--- src/rtl/determinant_sequencer.sv ---
// Sequencer for one shared determinant ALU: request latch, settle masking, done wait, response hold.
// Optional WAIT timeout enabled by defining DET_SEQ_TIMEOUT_EN.
module determinant_sequencer #(
  parameter int MATRIX_W       = 200,
  parameter int RESULT_W       = 8,
  parameter int SETTLE_CYCLES  = 2,
  parameter int TIMEOUT_CYCLES = 64
) (
  input  logic                clock,
  input  logic                reset_n,
  input  logic                req_valid,
  output logic                req_ready,
  input  logic [MATRIX_W-1:0] req_matrix,
  input  logic [2:0]          req_size,
  input  logic                abort,
  output logic [MATRIX_W-1:0] alu_matrix,
  output logic [2:0]          alu_size,
  input  logic [RESULT_W-1:0] alu_number,
  input  logic                alu_done,
  input  logic                alu_overflow,
  output logic                resp_valid,
  input  logic                resp_ready,
  output logic [RESULT_W-1:0] resp_number,
  output logic                resp_overflow,
  output logic [1:0]          resp_error,
  output logic                busy
);

  localparam int CNT_W = $clog2(SETTLE_CYCLES + TIMEOUT_CYCLES + 1) + 1;
  localparam logic [CNT_W-1:0] SETTLE_LAST = CNT_W'(SETTLE_CYCLES - 1);
  localparam logic [1:0] ERR_OK   = 2'b00;
  localparam logic [1:0] ERR_SIZE = 2'b01;
`ifdef DET_SEQ_TIMEOUT_EN
  localparam logic [CNT_W-1:0] TIMEOUT_LAST = CNT_W'(TIMEOUT_CYCLES - 1);
  localparam logic [1:0] ERR_TIMEOUT = 2'b10;
`endif

  typedef enum logic [1:0] {
    ST_IDLE   = 2'd0,
    ST_SETTLE = 2'd1,
    ST_WAIT   = 2'd2,
    ST_RESP   = 2'd3
  } state_e;

  state_e                state_q, state_d;
  logic [CNT_W-1:0]      cnt_q, cnt_d, cnt_inc_s;
  logic [MATRIX_W-1:0]   alu_matrix_q, alu_matrix_d;
  logic [2:0]            alu_size_q, alu_size_d;
  logic                  resp_valid_q, resp_valid_d;
  logic [RESULT_W-1:0]   resp_number_q, resp_number_d;
  logic                  resp_overflow_q, resp_overflow_d;
  logic [1:0]            resp_error_q, resp_error_d;
  logic                  req_ready_q, req_ready_d;
  logic                  busy_q, busy_d;

  function automatic logic size_legal(input logic [2:0] s);
    return (s >= 3'd2) && (s <= 3'd5);
  endfunction

  assign cnt_inc_s = (&cnt_q) ? cnt_q : cnt_q + CNT_W'(1);

  // Next-state and next-output computation for the whole sequencer.
  always_comb begin
    state_d         = state_q;
    cnt_d           = cnt_q;
    alu_matrix_d    = alu_matrix_q;
    alu_size_d      = alu_size_q;
    resp_valid_d    = resp_valid_q;
    resp_number_d   = resp_number_q;
    resp_overflow_d = resp_overflow_q;
    resp_error_d    = resp_error_q;
    case (state_q)
      ST_IDLE: begin
        alu_size_d   = 3'd0;
        resp_valid_d = 1'b0;
        if (req_valid && req_ready_q) begin
          if (size_legal(req_size)) begin
            alu_matrix_d = req_matrix;
            alu_size_d   = req_size;
            cnt_d        = '0;
            state_d      = ST_SETTLE;
          end else begin
            resp_error_d    = ERR_SIZE;
            resp_number_d   = '0;
            resp_overflow_d = 1'b0;
            resp_valid_d    = 1'b1;
            state_d         = ST_RESP;
          end
        end else begin
          state_d = ST_IDLE;
        end
      end
      ST_SETTLE: begin
        // alu_done may still reflect the previous operand set here.
        if (abort) begin
          state_d      = ST_IDLE;
          alu_size_d   = 3'd0;
          resp_valid_d = 1'b0;
          cnt_d        = '0;
        end else if (cnt_q == SETTLE_LAST) begin
          state_d = ST_WAIT;
          cnt_d   = '0;
        end else begin
          cnt_d = cnt_inc_s;
        end
      end
      ST_WAIT: begin
        if (abort) begin
          state_d      = ST_IDLE;
          alu_size_d   = 3'd0;
          resp_valid_d = 1'b0;
          cnt_d        = '0;
        end else if (alu_done) begin
          resp_number_d   = alu_number;
          resp_overflow_d = alu_overflow;
          resp_error_d    = ERR_OK;
          resp_valid_d    = 1'b1;
          state_d         = ST_RESP;
        end else begin
`ifdef DET_SEQ_TIMEOUT_EN
          if (cnt_q == TIMEOUT_LAST) begin
            resp_number_d   = '0;
            resp_overflow_d = 1'b0;
            resp_error_d    = ERR_TIMEOUT;
            resp_valid_d    = 1'b1;
            state_d         = ST_RESP;
          end else begin
            cnt_d = cnt_inc_s;
          end
`else
          state_d = ST_WAIT;
`endif
        end
      end
      ST_RESP: begin
        // Abort beats the handshake: the response is treated as undelivered.
        if (abort || resp_ready) begin
          state_d      = ST_IDLE;
          alu_size_d   = 3'd0;
          resp_valid_d = 1'b0;
          cnt_d        = '0;
        end else begin
          state_d = ST_RESP;
        end
      end
      default: begin
        state_d      = ST_IDLE;
        alu_size_d   = 3'd0;
        resp_valid_d = 1'b0;
        cnt_d        = '0;
      end
    endcase
    req_ready_d = (state_d == ST_IDLE);
    busy_d      = (state_d != ST_IDLE);
  end

  // State and registered-output flops.
  always_ff @(posedge clock or negedge reset_n) begin
    if (!reset_n) begin
      state_q         <= ST_IDLE;
      cnt_q           <= '0;
      alu_matrix_q    <= '0;
      alu_size_q      <= 3'd0;
      resp_valid_q    <= 1'b0;
      resp_number_q   <= '0;
      resp_overflow_q <= 1'b0;
      resp_error_q    <= 2'b00;
      req_ready_q     <= 1'b0;
      busy_q          <= 1'b0;
    end else begin
      state_q         <= state_d;
      cnt_q           <= cnt_d;
      alu_matrix_q    <= alu_matrix_d;
      alu_size_q      <= alu_size_d;
      resp_valid_q    <= resp_valid_d;
      resp_number_q   <= resp_number_d;
      resp_overflow_q <= resp_overflow_d;
      resp_error_q    <= resp_error_d;
      req_ready_q     <= req_ready_d;
      busy_q          <= busy_d;
    end
  end

  assign req_ready     = req_ready_q;
  assign busy          = busy_q;
  assign alu_matrix    = alu_matrix_q;
  assign alu_size      = alu_size_q;
  assign resp_valid    = resp_valid_q;
  assign resp_number   = resp_number_q;
  assign resp_overflow = resp_overflow_q;
  assign resp_error    = resp_error_q;

endmodule
--- config.mk ---
export PLATFORM = asap7
export DESIGN_NAME = determinant_sequencer
export DESIGN_NICKNAME = d
export VERILOG_FILES = /design/src/rtl/determinant_sequencer.sv
export SDC_FILE = /design/constraint.sdc
export NUM_CORES = 1
export LEC_CHECK = 0
export BUFFER_PORTS_ARGS = -buffer_cell BUFx2_ASAP7_75t_R
export CAP_MARGIN = 10
export CORE_UTILIZATION = 30
export CORNER = BC
export DETAILED_ROUTE_END_ITERATION = 8
export PLACE_DENSITY = 0.56
export SLEW_MARGIN = 10
export SYNTH_ARGS = -nofsm -noshare
export SYNTH_HDL_FRONTEND = slang
export SYNTH_SLANG_ARGS = --single-unit
--- constraint.sdc ---
# times in ps, capacitances in fF
create_clock -name clock -period 240 [get_ports clock]
set_input_delay 36 -clock clock [delete_from_list [all_inputs] [get_ports clock]]
set_output_delay 36 -clock clock [all_outputs]
set_load 3 [all_outputs]
==> summary.md, run 1 <==
| Metric | Value |
|---|---|
| GPL Wtd Cong | `0.554` |
| Pins Over Slew Limit | `31` |
| Hold_ws | `1.69 ps` |
| Unrepaired setup endpoints after global routing | `no` |
| CP endpoint kind | `flip-flop` |
| First-pass GRT wire length | `6.40 mm` |
| Largest net degree at the start of global routing | `119` |
| VDD IR-drop max | `14.2 mV` |
| Dpl cell area | `190 sq um` |
| GRT Resource Usage Total | `8.49%` |
| M2 usage | `19.1%` |
| Total wire length | `4.16 mm` |
| Synthesis Warnings | `1` |
| Die area | `574 sq um` |
| Failing checks | `max-slew violations, negative setup slack` |
| CP startpoint kind | `input pin` |
| ANT cells | `0` |
| Yosys cell types | `30` |
| Rows | `81` |
| Post-route ant nets | `0` |
| Slew HR | `-5.02%` |
| Cell count after synthesis | `1,003` |
| # clock sinks | `226` |
| Setup bufs post-CTS | `0` |
| Grt M4 use | `3.59%` |
| Vias | `12,700` |
| Post-synthesis area per instance | `0.144 sq um` |
| Remaining Overflow, GRT | `0` |
| DR iter-0 viols | `291` |
| GRT M3 Usage | `16.4%` |
| Seq/Total Area, Yosys | `59.3%` |
| Syn-to-layout area delta | `47.7%` |
| Commonest non-fill, non-tap cell in the layout | `BUFx2` |
| Synth Register Bits | `226` |
| Status | `finished, violations left` |
| Grt peak-use layer | `M2` |
| Fin crit share | `106%` |
| Worst EP arrival | `308 ps` |
| Worst Slack Setup Final | `-13.4 ps` |
| Proportion of layout cells with a drive suffix above 1 | `40.0%` |
| Synth top area share | `59.3%` |
| Nets | `2,096` |
| Top cell type by total area after synthesis | `DFFASRHQNx1` |
| Drt pass-1 iters | `4` |
| Max Fclk | `3.95 GHz` |
| Core Area | `479 sq um` |
| Initial Util | `30.2%` |
| Fillers | `2,346` |
| Power Dens Cells | `32,400 mW/mm^2` |
| Port bufs | `433` |
| Chip height | `24.0 microns` |
| Req. time, crit path | `295 ps` |
| Dpl ws | `19.7 ps` |
| Hold/Removal Path Class | `in2reg` |
| Vias in the first global route | `11,900` |
| Final hold violations | `0` |
| Worst Hold Depth | `4` |
| Clock slew at reported path FFs | `16 ps` |
| Final setup viols | `47` |
| CTS buffer count | `14` |
| Drt drc | `0` |
| Avg WL per Cell | `2.03 microns` |
| CTS Root Cell | `BUFx8` |
| Cell area after layout | `214 sq um` |
| Actual slew at the worst max-slew pin | `336 ps` |
| Cell area after synthesis | `145 sq um` |
| Io pins | `435` |
| Clock Latency Late Sink | `63 ps` |
| Final min period | `253 ps` |
| Vias/cell | `6.22` |
| Maximum fanout along the worst path | `108` |
| FF-to-FF path depth | `4` |
| Commonest non-fill, non-tap cells in the layout | `BUFx2 (669), INVx1 (227), DFFASRHQNx1 (226), TIEHIx1 (226), AO21x1 (202)` |
| Critical path type | `in2reg` |
| Synth top area cells | `DFFASRHQNx1 (59%), AO21x1 (12%), AND3x1 (12%)` |
| Worst Skew | `4.72 ps` |
| Die X | `24.0 microns` |
| Final HPWL DP | `2.96 mm` |
| CTS Buffer Depth | `3` |
| CTS tree | `done` |
| H-tree Lvls | `1` |
| Static leakage | `98.9 nW` |
| Max Cap Violations | `0` |
==> final timing paths <==
check,start,to,slack [ps]
max,req_size[1],alu_matrix[180],-13
max reg2reg,state_q[1],alu_matrix[180],-5
min,req_matrix[135],alu_matrix[135],2
min reg2reg,resp_error[0],resp_error[0],42
min in group asynchronous,reset_n,alu_size[0],13
max in group asynchronous,reset_n,alu_matrix[18],145
==> registers in the layout, indices dropped and copies added, names as in the netlist <==
register       count
req_ready          1
resp_overflow      1
busy               1
alu_size           3
state_q            2
resp_error         1
resp_number        8
cnt_q              8
alu_matrix       200
resp_valid         1
==> power breakdown <==
part / internal (mW) / leakage (nW) / total (mW) / switching (mW)
clock: 0.627 / 5.46 / 1.14 / 0.511
sequential: 2.23 / 25.3 / 2.42 / 0.192
combinational: 1.47 / 68.2 / 3.36 / 1.89
total: 4.33 / 98.9 / 6.93 / 2.60
==> Yosys cell counts <==
cell type,count
AND2x2,3
AND3x1,200
AND4x1,2
AND5x1,1
AO21x1,202
AO22x1,9
AO32x1,3
AOI21x1,5
BUFx2,71
BUFx3,1
DFFASRHQNx1,226
INVx1,227
NAND2x1,10
NAND2x2,1
NOR2x1,5
NOR3x1,1
OA211x2,1
OA21x2,12
OA221x2,1
OA31x2,1
OAI21x1,1
OAI22x1,7
OR2x2,1
OR3x1,3
OR3x4,1
OR4x1,4
TIEHIx1,1
TIELOx1,1
XNOR2x2,1
XOR2x2,1
==> through the flow <==
step	util [%]	cells	total power, mW	setup TNS (ps)
after CTS	44.4	2041	6.95	0
after detailed placement	39.7	1787	5.72	0
after floorplan	-	1228	4.63	0
after global placement	39.7	1787	5.71	0
final	44.5	2048	6.93	-360
after global routing	44.5	2048	7.16	0
==> per-layer routing <==
layer  wire length, microns  up-vias  part of all wire [%]
M2                     1510     6789                    36
M3                     1910      949                    46
M5                      228        0                   5.5
M1                        -     4726                     -
M4                      509      267                    12
M7                        0        -                     0
M6                        0        0                     0
==> critical path, cell delays in order <==
cell     delay, ps
BUFx2           11
BUFx2           17
XOR2x2          30
BUFx24          24
BUFx16f         20
AND3x1          45
AO21x1          17
==> final cells by class <==
class	instances	area, sq um	share of cell area, %
Clock buffer	21	5.38	2.52
Clock inverter	3	0.277	0.130
Inverter	227	9.93	4.65
Multi-Input combinational cell	476	43.7	20.5
Timing Repair Buffer	706	54.0	25.3
Sequential cell	226	85.7	40.1
Tie cell	227	9.93	4.65
Tap cell	162	4.72	2.21
==> kinds of logic (layout without fill, tap and decap cells) <==
family	count (synthesis)	count (layout)	synth area share, %
AO/OA/AOI/OAI	242	242	15.7
XOR/XNOR	2	2	0.222
buffers and inverters	299	957	10.5
flip-flops	226	226	59.3
other	2	227	0.0605
AND/OR/NAND/NOR	232	232	14.2
==> what timing repair did <==
item | CTS | global route
gates resized for setup | 0 | 0
hold endpoints to repair | 248 | 6
hold buffers | 230 | 6
Note: power is estimated with default switching activity, not from simulation.
==> inputs of run 2 (changes only) <==
--- a/config.mk
+++ b/config.mk
@@ -5,12 +5,13 @@
 export SDC_FILE = /design/constraint.sdc
 export NUM_CORES = 1
 export LEC_CHECK = 0
-export BUFFER_PORTS_ARGS = -buffer_cell BUFx2_ASAP7_75t_R
+export BUFFER_PORTS_ARGS = -buffer_cell BUFx3_ASAP7_75t_R
 export CAP_MARGIN = 10
 export CORE_UTILIZATION = 30
 export CORNER = BC
 export DETAILED_ROUTE_END_ITERATION = 8
 export PLACE_DENSITY = 0.56
+export SKIP_CTS_REPAIR_TIMING = 1
 export SLEW_MARGIN = 10
 export SYNTH_ARGS = -nofsm -noshare
 export SYNTH_HDL_FRONTEND = slang
==> run 2 against run 1 <==
The flow finishes with violations (negative hold slack). Critical path type unchanged. Clock power hardly changed. Sequential cell count stayed put. Largest power group unchanged. First-iteration DRC count is 16% lower. Combinational power is 8.6% higher. Global-route usage is 0.22 points lower. Register-to-register slack better by 14 ps. Fmax is 7.8% higher.
==> summary.md, run 2 (same netlist as run 1, synthesis figures left out) <==
| Metric | Value |
|---|---|
| Worst Slack Setup Final | `5.07 ps` |
| Drt pass-1 iters | `4` |
| Final setup viols | `0` |
| Critical path type | `in2reg` |
| Rows | `81` |
| Actual slew at the worst max-slew pin | `232 ps` |
| Chip height | `24.0 microns` |
| Max reg flops | `200` |
| Vias/cell | `6.23` |
| Slew HR | `27.4%` |
| DR iter-0 viols | `245` |
| # clock sinks | `226` |
| M3 wire len | `1.92 mm` |
| Maximum fanout along the worst path | `86` |
| Die area | `574 sq um` |
| Power share of the clock group | `15.5%` |
| Seq pwr share | `33.8%` |
| Syn-to-layout area delta | `53.8%` |
| Pins Over Slew Limit | `0` |
| Power Dens Cells | `32,300 mW/mm^2` |
| CTS tree | `done` |
| Commonest non-fill, non-tap cell in the layout | `BUFx3` |
| CTS buffer count | `14` |
| Final setup TNS | `0 ps` |
| Avg WL per Cell | `2.03 microns` |
| Io pins | `435` |
| Commonest non-fill, non-tap cells in the layout | `BUFx3 (460), BUFx2 (274), INVx1 (227)` |
| Final hold violations | `3` |
| CTS Buffer Depth | `3` |
| Internal power | `4.56 mW` |
| Crit path max-delay cell type | `BUFx6f` |
| Port bufs | `433` |
| Worst Skew | `9.31 ps` |
| Comb power frac | `50.7%` |
| Hold/Removal Path Class | `in2reg` |
| CP startpoint kind | `input pin` |
| Peak per-stage delay on the critical path | `42 ps` |
| Clock slew at reported path FFs | `20 ps` |
| Vias | `13,000` |
| Total wire length | `4.25 mm` |
| CP endpoint kind | `flip-flop` |
| Core Area | `479 sq um` |
| Unrepaired setup endpoints after global routing | `no` |
| Dpl ws | `28.2 ps` |
| Crit-path cells | `BUFx2 -> BUFx3 -> XOR2x2 -> BUFx24 -> BUFx6f -> AND3x1 -> AO21x1` |
| Critical path buffer and inverter count | `4` |
| M4 wire length | `519 microns` |
| H-tree Lvls | `1` |
| Drt drc | `0` |
| NetSw | `2.63 mW` |
| Nets | `2,140` |
| Req. time, crit path | `286 ps` |
| Hold_ws | `-1.06 ps` |
| Final min period | `235 ps` |
| Remaining Overflow, GRT | `0` |
| Initial Util | `30.2%` |
| Cell area after layout | `222 sq um` |
| Worst EP arrival | `281 ps` |
| CTS Root Cell | `BUFx8` |
| Max Fclk | `4.26 GHz` |
| GRT Resource Usage Total | `8.27%` |
| First-pass GRT wire length | `6.13 mm` |
| Sw Ratio | `36.6%` |
| Die X | `24.0 microns` |
| Proportion of layout cells with a drive suffix above 1 | `41.4%` |
| Post-route ant nets | `0` |
| Clock Latency Late Sink | `68 ps` |
| Max Cap Violations | `0` |
| Vias in the first global route | `10,600` |
| Status | `finished, violations left` |
| Static leakage | `110 nW` |
| Dpl cell area | `197 sq um` |
| Crit path max-delay family | `buffers and inverters` |
| M2 WL | `1.56 mm` |
| Final HPWL DP | `3.05 mm` |
| Fin crit share | `97.9%` |
| Largest net degree at the start of global routing | `87` |
| ANT cells | `0` |
| Failing checks | `negative hold slack` |
| VDD IR-drop max | `16.5 mV` |
| GPL Wtd Cong | `0.550` |
run 2: path summary, 6_finish.rpt:
check,from,endpoint,slack (ps),cells past startpoint
hold / removal,req_matrix[126],alu_matrix[126],-1,4
max in group asynchronous,reset_n,alu_matrix[17],161,3
hold reg to reg,resp_error[0],resp_error[0],41,1
setup / recovery,req_size[2],alu_matrix[17],5,7
min in group asynchronous,reset_n,resp_number[7],2,2
setup reg to reg,state_q[1],alu_matrix[11],9,4
run 2: tightest hold or removal path: stages:
cell	delay [ps]
BUFx2	11
BUFx3	11
AND3x1	10
AO21x1	12
run 2: routing by layer:
metal  up-vias  track usage [%]  part of all wire, %
M6           0                0                    0
M5           0             3.72                  6.0
M1        4812                -                    -
M2        6986             18.9                   37
M3         958             14.3                   45
M4         268             4.49                   12
M7           -                0                    0
run 2: per-stage QoR:
step / utilization [%] / total power, mW / instances
4_1_cts: 42.2 / 7.13 / 1819
3_3_place_gp: 41.1 / 6.00 / 1796
3_5_place_dp: 41.1 / 6.01 / 1796
5_1_grt: 46.4 / 7.43 / 2091
6_report: 46.4 / 7.19 / 2091
2_1_floorplan: - / 4.63 / 1228
run 2: power by group through the flow:
stage	combinational [mW]	sequential, mW	clock (mW)
2_1_floorplan	2.19	2.44	0
3_3_place_gp	3.54	2.46	0
3_5_place_dp	3.55	2.46	0
4_1_cts	3.56	2.43	1.13
5_1_grt	3.80	2.45	1.17
6_report	3.65	2.43	1.11
run 2: cell type report:
| class | count | area, sq um |
|---|---|---|
| Clock buffer | 21 | 5.22 |
| Clock inverter | 2 | 0.204 |
| Fill cell | 2417 | 257 |
| Inverter | 227 | 9.93 |
| Multi-Input combinational cell | 476 | 43.7 |
| Sequential cell | 226 | 85.7 |
| Tap cell | 162 | 4.72 |
| Tie cell | 227 | 9.93 |
| Timing Repair Buffer | 750 | 62.9 |
==> inputs of run 3 (changes only) <==
--- a/config.mk
+++ b/config.mk
@@ -11,6 +11,7 @@
 export CORNER = BC
 export DETAILED_ROUTE_END_ITERATION = 8
 export PLACE_DENSITY = 0.56
+export RECOVER_POWER = 50
 export SKIP_CTS_REPAIR_TIMING = 1
 export SLEW_MARGIN = 10
 export SYNTH_ARGS = -nofsm -noshare
==> run 3 against run 2 <==
The flow still finishes with violations (negative hold slack). Combinational power is 3% lower. Power is 1.7% lower. Core utilization is 0.39 points lower. Clock skew is 0.070 ps lower. Sequential cell count stayed put. Non-clock buffer count stayed put. Critical endpoint is now alu_matrix[3]. Largest cell class unchanged.
==> summary.md, run 3 (same netlist as run 1, synthesis figures left out) <==
| Metric | Value |
|---|---|
| Commonest non-fill, non-tap cells in the layout | `BUFx2 (385), BUFx3 (354), INVx1 (227)` |
| Maximum fanout along the worst path | `86` |
| Core Area | `479 sq um` |
| Dpl cells | `1,796` |
| Die area | `574 sq um` |
| Finished Layout Cells | `2,091` |
| VDD IR-drop max | `15.7 mV` |
| First-pass GRT wire length | `6.13 mm` |
| Crit-path cells | `BUFx2 -> BUFx3 -> XOR2x2 -> BUFx24 -> BUFx6f -> AND3x1 -> AO21x1` |
| CTS tree | `done` |
| Dpl cell area | `197 sq um` |
| DR iter-0 viols | `309` |
| Pins Over Slew Limit | `0` |
| Vias/cell | `6.19` |
| Levels on crit path | `7` |
| Io pins | `435` |
| CTS buffer count | `14` |
| Nets | `2,140` |
| CTS Buffer Depth | `3` |
| Largest net degree at the start of global routing | `87` |
| Crit path max-delay cell type | `BUFx6f` |
| GRT Resource Usage Total | `8.27%` |
| Cell area after layout | `220 sq um` |
| Actual slew at the worst max-slew pin | `235 ps` |
| Slew HR | `26.6%` |
| CTS Root Cell | `BUFx8` |
| Worst Skew | `9.24 ps` |
| FF-to-FF path depth | `4` |
| Rows | `81` |
| Drt pass-1 iters | `4` |
| Req. time, crit path | `286 ps` |
| Avg WL per Cell | `2.03 microns` |
| Clock Latency Late Sink | `68 ps` |
| Crit path max-delay family | `buffers and inverters` |
| Vias | `12,900` |
| Hold/Removal Path Class | `in2reg` |
| Fin crit share | `97.9%` |
| Sw Ratio | `37.0%` |
| Max Cap Violations | `0` |
| Power share of the clock group | `15.7%` |
| Final min period | `235 ps` |
| Worst Slack Setup Final | `5.01 ps` |
| Peak per-stage delay on the critical path | `40 ps` |
| Hold_ws | `-1.27 ps` |
| Final setup TNS | `0 ps` |
| Final core occ | `46.0%` |
| Drt drc | `0` |
| Dpl ws | `28.2 ps` |
| Seq pwr share | `34.4%` |
| Clock slew at reported path FFs | `20 ps` |
| Comb power frac | `49.9%` |
| GPL Wtd Cong | `0.550` |
| Syn-to-layout area delta | `52.5%` |
| Critical path buffer and inverter count | `4` |
| Port bufs | `433` |
| Fillers | `2,478` |
| Max reg flops | `200` |
| Status | `finished, violations left` |
| Worst EP arrival | `281 ps` |
| Chip height | `24.0 microns` |
| Vias in the first global route | `10,600` |
| Power Dens Cells | `32,000 mW/mm^2` |
| Final hold violations | `3` |
| H-tree Lvls | `1` |
| Critical path type | `in2reg` |
| Unrepaired setup endpoints after global routing | `no` |
| Remaining Overflow, GRT | `0` |
| Initial Util | `30.2%` |
| CP startpoint kind | `input pin` |
| Final HPWL DP | `3.05 mm` |
| CP endpoint kind | `flip-flop` |
| Die X | `24.0 microns` |
| Failing checks | `negative hold slack` |
| Commonest non-fill, non-tap cell in the layout | `BUFx2` |
| ANT cells | `0` |
| Final setup viols | `0` |
| Static leakage | `107 nW` |
| # clock sinks | `226` |
| Max Fclk | `4.26 GHz` |
| NetSw | `2.62 mW` |
| Proportion of layout cells with a drive suffix above 1 | `41.4%` |
| Tot Pwr | `7.06 mW` |
| Internal power | `4.45 mW` |
| Worst Hold Depth | `4` |
| Total wire length | `4.25 mm` |
| Post-route ant nets | `0` |
## run 3: changes by cell type in the layout (fill, tap and decap cells not counted)
cell | previous run | this run
BUFx6f | 16 | 12
BUFx2 | 274 | 385
BUFx3 | 460 | 354
BUFx4 | 1 | 0
## run 3: cell type report
cell class              instances  area (sq um)  share of cell area [%]
multi-input cells             476          43.7                    19.8
tie cells                     227          9.93                    4.50
repair buffers                750          61.1                    27.7
flip-flops and latches        226          85.7                    38.9
clock buffers                  21          5.22                    2.37
inverters                     227          9.93                    4.50
clock inverters                 2         0.204                  0.0926
well taps                     162          4.72                    2.14
## run 3: metal layers
layer / GRT usage [%] / wire, microns
M4: 4.49 / 520
M6: 0 / 0
M2: 18.9 / 1560
M7: 0 / 0
M5: 3.72 / 245
M3: 14.3 / 1930
## run 3: path summary, 6_finish.rpt
kind,start,to,slack [ps]
setup / recovery,req_size[2],alu_matrix[3],5
hold / removal,req_matrix[126],alu_matrix[126],-1
setup reg to reg,state_q[1],alu_matrix[11],12
hold reg to reg,resp_error[0],resp_error[0],41
max in group asynchronous,reset_n,alu_matrix[3],114
min in group asynchronous,reset_n,alu_matrix[163],19
## run 3: power groups by stage
stage          clock network (mW)  registers, mW  logic (mW)
2_1_floorplan                   0           2.44        2.19
3_3_place_gp                    0           2.46        3.54
3_5_place_dp                    0           2.46        3.55
4_1_cts                      1.13           2.43        3.56
5_1_grt                      1.17           2.45        3.68
6_report                     1.11           2.43        3.53
## run 3: worst register-to-register path: stages, from the launching register on
cell and delay, ps:
DFFASRHQNx1 62, AND4x2 46, BUFx3 40, AND3x1 48, AO21x1 12
